### src/rtl/divider_pkg.sv
// rtl/divider_pkg.sv - shared types and mode constants for the multi-rate divider
package divider_pkg;

  typedef enum logic [0:0] {
    CFG_IDLE  = 1'b0,
    CFG_APPLY = 1'b1
  } cfg_state_t;

  localparam logic DIV_FREE    = 1'b0;
  localparam logic DIV_ONESHOT = 1'b1;

endpackage

### src/rtl/div_channel.sv
// rtl/div_channel.sv - one divider channel: counter, tick pulse, 50% level, one-shot done
module div_channel
  import divider_pkg::*;
#(
  parameter int CNT_W       = 30,
  parameter int DEFAULT_DIV = 50_000_000
) (
  input  logic             clk,
  input  logic             rst_n,
  input  logic             run,
  input  logic             clear,
  input  logic             load,
  input  logic [CNT_W-1:0] load_div,
  input  logic             load_oneshot,
  output logic             tick,
  output logic             level,
  output logic             done
);

  localparam logic [CNT_W-1:0] ONE     = CNT_W'(1);
  localparam logic [CNT_W-1:0] DEF_DIV = (DEFAULT_DIV == 0) ? ONE : CNT_W'(DEFAULT_DIV);

  logic [CNT_W-1:0] cnt;
  logic [CNT_W-1:0] div;
  logic             mode;
  logic             armed;
  logic [CNT_W-1:0] div_m1;

  // div is held clamped to >=1, so this never underflows
  assign div_m1 = div - ONE;

  always_ff @(posedge clk or negedge rst_n) begin
    if (!rst_n) begin
      cnt   <= '0;
      div   <= DEF_DIV;
      mode  <= DIV_FREE;
      armed <= 1'b1;
      tick  <= 1'b0;
      level <= 1'b0;
      done  <= 1'b0;
    end else if (load || clear) begin
      if (load) begin
        div  <= (load_div == '0) ? ONE : load_div;
        mode <= load_oneshot;
      end
      cnt   <= '0;
      tick  <= 1'b0;
      level <= 1'b0;
      done  <= 1'b0;
      armed <= 1'b1;
    end else if (run && armed) begin
      if (cnt >= div_m1) begin
        cnt   <= '0;
        tick  <= 1'b1;
        level <= ~level;
        if (mode == DIV_ONESHOT) begin
          armed <= 1'b0;
          done  <= 1'b1;
        end
      end else begin
        cnt  <= cnt + ONE;
        tick <= 1'b0;
      end
    end else begin
      tick <= 1'b0;
    end
  end

endmodule

### src/rtl/multi_rate_divider.sv
// rtl/multi_rate_divider.sv - config FSM, shadow registers and channel array
module multi_rate_divider
  import divider_pkg::*;
#(
  parameter int  CNT_W       = 30,
  parameter int  NUM_CH      = 2,
  parameter int  DEFAULT_DIV = 50_000_000,
  localparam int CH_W        = (NUM_CH > 1) ? $clog2(NUM_CH) : 1
) (
  input  logic              clk,
  input  logic              divider_reset_n,
  input  logic              run,
  input  logic              sync_clear,
  input  logic              cfg_valid,
  output logic              cfg_ready,
  input  logic [CH_W-1:0]   cfg_ch,
  input  logic [CNT_W-1:0]  cfg_div,
  input  logic              cfg_oneshot,
  output logic [NUM_CH-1:0] tick,
  output logic [NUM_CH-1:0] level,
  output logic [NUM_CH-1:0] done
);

  cfg_state_t       state;
  logic [CH_W-1:0]  sh_ch;
  logic [CNT_W-1:0] sh_div;
  logic             sh_oneshot;
  logic             accept;

  assign accept = cfg_valid && cfg_ready;

  always_ff @(posedge clk or negedge divider_reset_n) begin
    if (!divider_reset_n) begin
      state      <= CFG_IDLE;
      cfg_ready  <= 1'b1;
      sh_ch      <= '0;
      sh_div     <= '0;
      sh_oneshot <= DIV_FREE;
    end else if (state == CFG_IDLE) begin
      if (accept) begin
        state      <= CFG_APPLY;
        cfg_ready  <= 1'b0;
        sh_ch      <= cfg_ch;
        sh_div     <= cfg_div;
        sh_oneshot <= cfg_oneshot;
      end
    end else begin
      state     <= CFG_IDLE;
      cfg_ready <= 1'b1;
    end
  end

  // An out-of-range sh_ch matches no channel, so that write is simply dropped
  for (genvar i = 0; i < NUM_CH; i++) begin : g_ch
    logic load;
    assign load = (state == CFG_APPLY) && (sh_ch == CH_W'(i));

    div_channel #(
      .CNT_W      (CNT_W),
      .DEFAULT_DIV(DEFAULT_DIV)
    ) u_ch (
      .clk         (clk),
      .rst_n       (divider_reset_n),
      .run         (run),
      .clear       (sync_clear),
      .load        (load),
      .load_div    (sh_div),
      .load_oneshot(sh_oneshot),
      .tick        (tick[i]),
      .level       (level[i]),
      .done        (done[i])
    );
  end

endmodule

### config.mk
export PLATFORM = ihp-sg13g2
export DESIGN_NAME = multi_rate_divider
export DESIGN_NICKNAME = d
export VERILOG_FILES = /design/src/rtl/divider_pkg.sv /design/src/rtl/div_channel.sv /design/src/rtl/multi_rate_divider.sv
export SDC_FILE = /design/constraint.sdc
export NUM_CORES = 1
export LEC_CHECK = 0
export CAP_MARGIN = 20
export CORE_AREA = 22 22 217 220
export CTS_CLUSTER_SIZE = 4
export DETAILED_ROUTE_END_ITERATION = 16
export DIE_AREA = 0 0 239 242
export DONT_BUFFER_PORTS = 1
export PLACE_DENSITY = 0.69
export SLEW_MARGIN = 20
export SYNTH_ARGS = -nofsm -noshare
export SYNTH_HDL_FRONTEND = slang
export SYNTH_SLANG_ARGS = --single-unit
### constraint.sdc
create_clock -name clk -period 5.5 [get_ports clk]
set_clock_uncertainty 0.15 [all_clocks]
set_input_delay 0.55 -clock clk [delete_from_list [all_inputs] [get_ports clk]]
set_output_delay 0.55 -clock clk [all_outputs]
set_load 0.01 [all_outputs]
==> results of run 1 <==
==> Yosys cell counts, types with 29 or more instances <==
library cell    n  share of area
a21oi_1        55          0.025
buf_1          72          0.026
buf_4          31          0.023
dfrbpq_1      164           0.41
inv_1          59          0.016
mux2_1         71          0.065
nand2_1       102          0.037
nand2b_1       32          0.015
nand3_1        40          0.018
nand4_1        29          0.016
nor2_1         89          0.033
nor2_2         31          0.017
nor2b_1        30          0.014
nor3_1         36          0.017
nor4_1         32          0.018
o21ai_1        99          0.045
xnor2_1        71          0.052
==> state kept, by name (all words and copies together) (netlist names), 2 cells and up <==
name             count
g_ch.u_ch.cnt       60
g_ch.u_ch.div       60
sh_div              30
g_ch.u_ch.armed      2
g_ch.u_ch.done       2
g_ch.u_ch.level      2
g_ch.u_ch.mode       2
g_ch.u_ch.tick       2
==> path summary, 6_finish.rpt <==
| check | to | cells after the start | slack, ns | from |
|---|---|---|---|---|
| hold / removal | sh_div[0] | 2 | 0.12 | cfg_div[0] |
| hold reg to reg | g_ch[0].u_ch.armed | 2 | 0.14 | g_ch[0].u_ch.armed |
| setup reg to reg | g_ch[0].u_ch.cnt[17] | 14 | 2.13 | g_ch[0].u_ch.div[1] |
| min in group asynchronous | g_ch[0].u_ch.cnt[29] | 0 | 0.16 | divider_reset_n |
| setup / recovery | g_ch[0].u_ch.cnt[17] | 14 | 2.13 | g_ch[0].u_ch.div[1] |
| max in group asynchronous | sh_div[18] | 0 | 4.89 | divider_reset_n |
==> metal layers <==
layer	wire (um)	vias up	share of wire	track usage
Metal5	13	-	0.00037	0
Metal4	1483	6	0.042	0.001451
Metal3	14880	283	0.42	0.1214
Metal2	19170	4023	0.54	0.2180
Metal1	-	4378	-	-
==> report_power, final <==
group	switching, mW	total, mW	internal [mW]
clock network	0.407	1.27	0.865
registers	0.323	2.40	2.08
logic	0.480	0.896	0.416
==> logic make-up after synthesis <==
logic type,Yosys count
and+or+nand+nor,527
AOI/OAI and AO/OA,213
buffers and inverters,196
DFF,164
xor gates and xnor gates,89
muxes,72
==> stage by stage <==
stage          hold WS (ns)  cell area, um2  cells
2_1_floorplan        0.1104           19790   1261
3_3_place_gp         0.1360           18470   1174
3_5_place_dp         0.1378           18470   1174
4_1_cts             0.09725           19990   1227
5_1_grt             0.09742           19990   1227
6_report             0.1216           19990   1227
==> worst reg2reg max path, stage by stage, from the launching register on <==
cell and delay (ns):
dfrbpq_1 0.22, or3_1 0.25, buf_1 0.20, nor4_2 0.33, nand3_1 0.26, xnor2_1 0.16, a221oi_1 0.16, and3_1 0.15
nand4_1 0.20, or4_1 0.24, nand3_1 0.16, buf_1 0.21, buf_1 0.21, buf_1 0.26, nor2_2 0.08
==> cell type report <==
cell class / instances / area, um2
timing repair buffer: 50 / 362.9
multi-input combinational: 901 / 9747
inverter: 59 / 321.1
sequential: 164 / 8034
clock inverter: 4 / 21.77
clock buffer: 49 / 1504
fill: 2098 / 18310
==> impl_results.md, run 1 <==
- Result of the run: finished, violations left
- Failing checks: fanout limit
- GPL Wtd Cong: 0.4845
- Largest fanout on the critical path: 8
- Max-slew violations: 0
- Maximum number of pins on one net before global-route repair: approximately 170
- Simple-gate share of the synthesized area: 0.2520
- Synthesized instance count: 1261
- I/O pin total: 44
- Tap cells: 0
- CTS Root Buffer Type: buf_8
- CP Capture Type: flop
- Crit Path Category: flop to flop
- Post-Syn Area: 19790 um2
- Seq/Total Area, Yosys: 0.4060
- Wirelength per Cell: 28.97 um
- Pre-CTS setup slack: 2.187 ns
- Cell Pwr Density: 228.5 nW/um2
- Max-cap viol count: 0
- Post-cts resize count: 0
- Proportion of synthesized area in mux cells: 0.06611
- Die Ht: 242 um
- Final core occ: 0.5219
- Area grow syn2layout: 1.018%
- Core box area: around 38000 um2
- Vias: 8690
- Final setup TNS: 0 ns
- Setup Viol. Count Final: 0
- Max stage delay cell, worst path: nor4_2
- Compound-Gate Fraction of Synth Area: 0.1092
- Worst-margin pin slew: 0.5040 ns
- Worst skew pair latency: 0.38 ns
- DPL Wire Length: 26.18 mm
- Cell mode on critical path: buf_1
- Setup ws final: 2.133 ns
- Delay-heaviest family, CP: simple AND/OR/NAND/NOR gates
- Critical Path AT: 3.47 ns
- CTS Buffer Depth: 3
- CP cell instances: or3_1 -> buf_1 -> nor4_2 -> nand3_1 -> xnor2_1 -> a221oi_1 -> and3_1 -> nand4_1 -> or4_1 -> nand3_1 -> buf_1 -> buf_1 -> buf_1 -> nor2_2
- Routed Wire Length: 35.55 mm
- RSZ-0062 raised after global routing: false
- Fin nets: 1262
- Buffers plus inverters on the worst setup path: 4
- DRC violations left: 0
- Largest family of logic cells by synthesized area: simple AND/OR/NAND/NOR gates
- Commonest non-fill, non-tap cells in the layout: dfrbpq_1, nand2_1, o21ai_1
- Tcrit/Tclk final: 0.6122
- Synthesized area per cell: 15.69 um2
- Initial antenna violation count: 0
- CTS Buf Count: 49
- Row cnt: 52
- Vias in the first global route: 8373
- Yosys Warn Count: 1
- Antenna fix cells: 0
- Max-fanout violation count: 1
- Via/cell ratio: 7.082
- Minimum clock period after layout: 3.367 ns
- Netlist cell types: 38
- Hold/Removal Path Class: input port to flop
- CP max stage delay: roughly 0.33 ns
- Die footprint: 57840 um2
- Post-route ant nets: 0
- Final Hold Vio Count: 0
- Most common library cell in the layout ignoring fill and taps: dfrbpq_1
- Postcts setup bufs: 0
- Max VDD drop: around 0.0031 V
- CTS Hold Bufs: 0
- Port Buf Inserts: 0
- Global-route wire length before repair: about 56 mm
- Fmax: 297.0 MHz
- WP data required: 5.60 ns
- Total track usage: 0.08231
- Max-slew headroom: 0.7990
- Synth Register Bits: 164
- Lkg Pwr: approximately 1300 nW
- DR pass1 iterations: 5
- Top FF cell, synth: dfrbpq_1
- Drt first-iter violations: 512
- Die span in x: around 240 um
- # clock sinks: 164
- GRT overflow: 0
- Overall power: ~4.6 mW
- XOR/XNOR share of the synthesized area: 0.06528
- Initial core utilization: 0.5166
- H-tree levels: 5
- Clk slew on worst S/H paths: ~0.030 ns
- Share of layout cells above drive strength 1: 0.07905
- Critical path launch point type: flop
- Syn_nets: 1298
- CTS tree: built
(Power assumes the default switching activity.)
==> inputs of run 2 (changes only) <==
==> constraint.sdc (replaced) <==
create_clock -name clk -period 3.1 [get_ports clk]
set_clock_uncertainty 0.15 [all_clocks]
set_input_delay 0.31 -clock clk [delete_from_list [all_inputs] [get_ports clk]]
set_output_delay 0.31 -clock clk [all_outputs]
set_load 0.01 [all_outputs]
==> run 2 against run 1 <==
  * The flow finishes with violations (hold timing, fanout limit)
  * Critical path depth down 2
  * Total power up 78%
  * Via count up 0.72%
  * Worst setup slack worse by 1.9 ns
  * Wire length up 1.9%
  * Register-to-register slack worse by 1.9 ns
  * Non-clock buffer count up 55
  * Clock power up 76%
  * Cell count up 4.5%
  * Clock-buffer cell count unchanged
  * Global-route usage up 0.085 points
  * Largest cell class unchanged
==> impl_results.md, run 2 (synthesis results as in run 1) <==
- Worst-margin pin slew: 0.6315 ns (+0.1275 ns)
- Failing checks: hold timing, fanout limit
- Total track usage: 0.08316 (+0.0008487)
- Max-fanout violation count: 2 (+1)
- Max VDD drop: 0.005583 V (+83%)
- Max-cap viol count: 0 (unchanged)
- Max stage delay cell, worst path: dlygate4sd3_1
- CTS Buffer Depth: 3 (unchanged)
- Result of the run: finished, violations left
- Cell Pwr Density: 390.8 nW/um2 (+71%)
- CP Capture Type: flop
- Cell total after placement: 1184 (+0.85%)
- Lkg Pwr: 1221 nW (-3.0%)
- H-tree levels: 5 (unchanged)
- GPL Wtd Cong: 0.4746 (-2.0%)
- Fmax: 350.2 MHz (+18%)
- R2R setup slack: 0.24 ns (-1.89 ns)
- RSZ-0062 raised after global routing: false
- Max-slew violations: 0 (unchanged)
- Port Buf Inserts: 0 (unchanged)
- Buffers plus inverters on the worst setup path: 3 (-1)
- GRT overflow: 0 (unchanged)
- Clk slew on worst S/H paths: 0.03 ns (about the same)
- Row cnt: 52 (unchanged)
- Critical Path AT: 2.96 ns (-0.51 ns)
- Share of layout cells above drive strength 1: 0.08034 (+0.001289)
- Vias: 8753 (+0.72%)
- Delay-heaviest family, CP: simple AND/OR/NAND/NOR gates
- DR pass1 iterations: 4 (-1)
- CP cell instances: buf_1 -> nor4_1 -> and4_1 -> nand4_1 -> nor4_2 -> or2_1 -> and4_1 -> inv_1 -> nor3_1 -> a221oi_1 -> o21ai_1 -> dlygate4sd3_1
- Routed Wire Length: 36.23 mm (+1.9%)
- Post-route ant nets: 0 (unchanged)
- Tap cells: 0 (unchanged)
- Critical path launch point type: flop
- Crit Path Category: flop to flop
- Via/cell ratio: 6.828 (-3.6%)
- Die span in x: 239 um (unchanged)
- Final Hold Vio Count: 19 (+19)
- Largest fanout on the critical path: 6 (-2)
- Final setup TNS: 0 ns (unchanged)
- Initial antenna violation count: 0 (unchanged)
- Global-route wire length before repair: 56.85 mm (+1.2%)
- Wirelength per Cell: 28.26 um (-2.5%)
- Core box area: 38310 um2 (unchanged)
- CTS tree: built
- DRC violations left: 0 (unchanged)
- Fin nets: 1317 (+4.4%)
- Finished Layout Cells: 1282 (+4.5%)
- Antenna fix cells: 0 (unchanged)
- Cell mode on critical path: and4_1
- WP data required: 3.20 ns (-2.40 ns)
- Minimum clock period after layout: 2.856 ns (-0.5114 ns)
- CTS Buf Count: 49 (unchanged)
- CTS Root Buffer Type: buf_8
- # clock sinks: 164 (unchanged)
- Largest registers: g_ch.u_ch.cnt: 60 flops, g_ch.u_ch.div: 60 flops, sh_div: 30 flops
- CP max stage delay: 0.38 ns (+0.05 ns)
- Setup Viol. Count Final: 0 (unchanged)
- Area grow syn2layout: 5.116%
- Worst skew pair latency: 0.37 ns (about the same)
- Tcrit/Tclk final: 0.9211 (+0.3090)
- I/O pin total: 44 (unchanged)
- Maximum number of pins on one net before global-route repair: 165 (unchanged)
- Drt first-iter violations: 488 (-4.7%)
- Die Ht: 242 um (unchanged)
- Initial core utilization: 0.5166 (unchanged)
- Hold/Removal Path Class: input port to async pin
- Most common library cell in the layout ignoring fill and taps: dfrbpq_1
- Max-slew headroom: 0.7482 (-0.05085)
- Die footprint: 57840 um2 (unchanged)
- DPL Wire Length: 26.53 mm (+1.4%)
- Worst hold slack: -0.06513 ns (-0.1868 ns)
- Vias in the first global route: 8600 (+2.7%)
- Commonest non-fill, non-tap cells in the layout: dfrbpq_1, nand2_1, o21ai_1
[run 2: cell count changes in the layout (fill, tap and decap cells not counted)]
cell and change:
buf_2 +3, buf_8 +1, or2_2 +1, buf_4 +1, dlygate4sd3_1 +42, buf_1 +8
or2_1 -1
[run 2: worst paths after layout]
kind | cells after the start | from | end
max | 12 | g_ch[0].u_ch.div[9] | g_ch[0].u_ch.armed
min reg2reg | 1 | sh_div[25] | g_ch[0].u_ch.div[25]
min in group clk | 4 | run | g_ch[0].u_ch.cnt[3]
max in group asynchronous | 1 | divider_reset_n | g_ch[0].u_ch.div[18]
max reg2reg | 12 | g_ch[0].u_ch.div[9] | g_ch[0].u_ch.armed
min | 0 | divider_reset_n | g_ch[0].u_ch.div[29]
[run 2: report_power, final]
part	internal (mW)	switching, mW
sequential	3.69	0.575
clock	1.53	0.709
combinational	0.773	0.853
[run 2: area by class of cell]
class                      count  area [um2]
clock inverter                 4       21.77
multi-input combinational    901        9749
sequential                   164        8034
clock buffer                  49        1504
inverter                      59       321.1
fill                        2064       17500
timing repair buffer         105        1172
[run 2: stage by stage]
stage	util	setup WS, ns	power [mW]	cell area (um2)	hold slack (ns)
after floorplan	-	0.8215	5.560	19790	0.1104
after global placement	0.4845	0.1779	5.802	18560	0.1301
after detailed placement	0.4845	0.1355	5.837	18560	0.1452
after CTS	0.5401	0.1231	8.118	20690	0.01857
after global routing	0.5431	0.01042	8.508	20800	0.04380
final	0.5431	0.2445	8.130	20800	-0.06513
[run 2: repair_timing]
item | CTS | global route
endpoints found under the setup margin | 0 | 12
endpoints found under the hold margin | 42 | 1
setup buffers | 0 | 3
resized for setup | 0 | 2
hold buffers | 37 | 5
[run 2: per-layer routing]
metal / routed length, um / vias to the layer above / part of all wire / GRT usage
Metal3: 14880 / 238 / 0.41 / 0.1215
Metal1: - / 4487 / - / -
Metal2: 19660 / 4028 / 0.54 / 0.2201
Metal4: 1682 / 0 / 0.046 / 0.003054
Metal5: 0 / - / 0 / 0
==> inputs of run 3 (changes only) <==
--- a/config.mk
+++ b/config.mk
@@ -6,12 +6,12 @@
 export NUM_CORES = 1
 export LEC_CHECK = 0
 export CAP_MARGIN = 20
-export CORE_AREA = 22 22 217 220
+export CORE_AREA = 18 18 213 216
 export CTS_CLUSTER_SIZE = 4
 export DETAILED_ROUTE_END_ITERATION = 16
-export DIE_AREA = 0 0 239 242
+export DIE_AREA = 0 0 231 234
 export DONT_BUFFER_PORTS = 1
-export PLACE_DENSITY = 0.69
+export PLACE_DENSITY = 0.75
 export SLEW_MARGIN = 20
 export SYNTH_ARGS = -nofsm -noshare
 export SYNTH_HDL_FRONTEND = slang
==> run 3 against run 2 <==
  * The run still ends with hold timing, fanout limit unresolved
  * Sequential power about the same
  * Register-to-register slack barely moved
  * Flip-flop and latch count is the same
  * Largest power group unchanged
==> impl_results.md, run 3 (synthesis results as in run 1) <==
- Max VDD drop: 0.004882 V (-13%)
- Largest registers: g_ch.u_ch.cnt: 60 flops, g_ch.u_ch.div: 60 flops, sh_div: 30 flops
- Routed Wire Length: 36.68 mm (+1.3%)
- Most common library cell in the layout ignoring fill and taps: dfrbpq_1
- Crit Path Category: flop to flop
- Postcts setup bufs: 0 (unchanged)
- Antenna fix cells: 0 (unchanged)
- # clock sinks: 164 (unchanged)
- Die span in x: 231 um (-3.3%)
- Maximum number of pins on one net before global-route repair: 165 (unchanged)
- Vias in the first global route: 8608 (+0.093%)
- Max-slew headroom: 0.7964 (+0.04824)
- Die Ht: 234 um (-3.3%)
- CP Capture Type: flop
- Tcrit/Tclk final: 0.9169 (-0.004234)
- CTS tree: built
- Result of the run: finished, violations left
- Largest fanout on the critical path: 8 (+2)
- Reg area: 8034 um2 (unchanged)
- Wirelength per Cell: 28.93 um (+2.4%)
- Fin nets: 1303 (-1.1%)
- Commonest non-fill, non-tap cells in the layout: dfrbpq_1, nand2_1, o21ai_1
- Design area: 20630 um2 (-0.82%)
- Failing checks: hold timing, fanout limit
- Global-route wire length before repair: 57.59 mm (+1.3%)
- Lkg Pwr: 1222 nW (about the same)
- Grt Metal4 use: 0.002195 (-0.0008592)
- Cell Pwr Density: 395.1 nW/um2 (+1.1%)
- GRT overflow: 0 (unchanged)
- DRC violations left: 0 (unchanged)
- Pre-CTS setup slack: 0.3344 ns (+0.1988 ns)
- H-tree levels: 5 (unchanged)
- I/O pin total: 44 (unchanged)
- Total track usage: 0.08970 (+0.006538)
- Area grow syn2layout: 4.254%
- Setup ws final: 0.2576 ns (+0.01312 ns)
- Via/cell ratio: 6.962 (+2.0%)
- Initial core utilization: 0.5179 (+0.001276)
- Share of layout cells above drive strength 1: 0.07965 (-0.0006902)
- Worst-margin pin slew: 0.5105 ns (-0.1209 ns)
- Metal2 usage: 0.2347 (+0.01457)
- DR pass1 iterations: 5 (+1)
- Post-route ant nets: 0 (unchanged)
- R2R setup slack: 0.26 ns (about the same)
- DPL Wire Length: 26.16 mm (-1.4%)
- Metal3 usage: 0.1340 (+0.01245)
- WP data required: 3.21 ns (about the same)
- Core box area: 38210 um2 (-0.25%)
- CTS Buffer Depth: 3 (unchanged)
- Drt first-iter violations: 631 (+29%)
- Post-Place Cell Area: 18500 um2 (-0.30%)
- Final-layout fill cell count: 2078 (+0.68%)
- Die footprint: 54050 um2 (-6.5%)
- CTS Root Buffer Type: buf_8
- GPL Wtd Cong: 0.4718 (-0.59%)
- Area of the multi-input gates: 9747 um2 (about the same)
- Clk slew on worst S/H paths: 0.03 ns (about the same)
- Minimum clock period after layout: 2.842 ns (-0.01312 ns)
- Hold/Removal Path Class: input port to async pin
- Fmax: 351.8 MHz (+0.46%)
- Port Buf Inserts: 0 (unchanged)
- CTS Buf Count: 49 (unchanged)
- Worst skew pair latency: 0.38 ns (about the same)
- GRT busiest layer: Metal2
- Finished Layout Cells: 1268 (-1.1%)
- Final setup TNS: 0 ns (unchanged)
- Final Hold Vio Count: 13 (-6)
- Tap cells: 0 (unchanged)
- Vias: 8828 (+0.86%)
- Initial antenna violation count: 0 (unchanged)
- Max-slew violations: 0 (unchanged)
- Row cnt: 52 (unchanged)
- Max-cap viol count: 0 (unchanged)
- Critical path launch point type: flop
- Setup Viol. Count Final: 0 (unchanged)
- RSZ-0062 raised after global routing: false
- Max-fanout violation count: 1 (-1)
- Worst hold slack: -0.08584 ns (-0.02070 ns)
- Cell total after placement: 1178 (-0.51%)
- Critical Path AT: 2.95 ns (about the same)
-- run 3: cell type report --
class,instances,area share
sequential,164,0.3894
timing repair buffer,91,0.04863
clock buffer,49,0.07291
multi-input combinational,901,0.4724
inverter,59,0.01557
clock inverter,4,0.001055
-- run 3: critical path, stage by stage (launching register included) --
cell	delay, ns
dfrbpq_1	0.24
or4_1	0.29
nor4_2	0.35
nand3_1	0.27
xnor2_1	0.17
a221oi_1	0.17
and3_1	0.15
nand4_1	0.17
nor3_1	0.16
a221oi_1	0.10
o21ai_1	0.13
dlygate4sd3_1	0.38
-- run 3: repair_timing --
item / CTS / global route
hold endpoints to repair: 42 / 0
hold buffers: 37 / 0
gates resized for setup: 0 / 0
-- run 3: through the flow --
stage	hold slack [ns]	util	total power, mW
6_report	-0.08584	0.5399	8.151
5_1_grt	0.03087	0.5399	8.507
4_1_cts	0.01818	0.5399	8.120
3_5_place_dp	0.1435	0.4842	5.833
3_3_place_gp	0.1335	0.4842	5.783
2_1_floorplan	0.1104	-	5.560
-- run 3: where the power goes --
group	internal [mW]	switching (mW)
Clock	1.53	0.717
Sequential	3.68	0.583
Combinational	0.766	0.864
Total	5.99	2.16
-- run 3: per-layer routing --
metal | share of wire | wire (um)
Metal2 | 0.53 | 19480
Metal3 | 0.42 | 15370
Metal4 | 0.050 | 1826
Metal5 | 0 | 0
-- run 3: final timing paths --
kind                                      startpoint  cells after the start                    to
worst min register to register  g_ch[0].u_ch.div[13]                      2  g_ch[0].u_ch.div[13]
worst max-delay path             g_ch[0].u_ch.div[8]                     11    g_ch[0].u_ch.armed
worst max register to register   g_ch[0].u_ch.div[8]                     11    g_ch[0].u_ch.armed
worst min-delay path                 divider_reset_n                      0  g_ch[0].u_ch.cnt[26]
max in group asynchronous            divider_reset_n                      0  g_ch[1].u_ch.cnt[15]
min in group clk                                 run                      4   g_ch[1].u_ch.cnt[2]
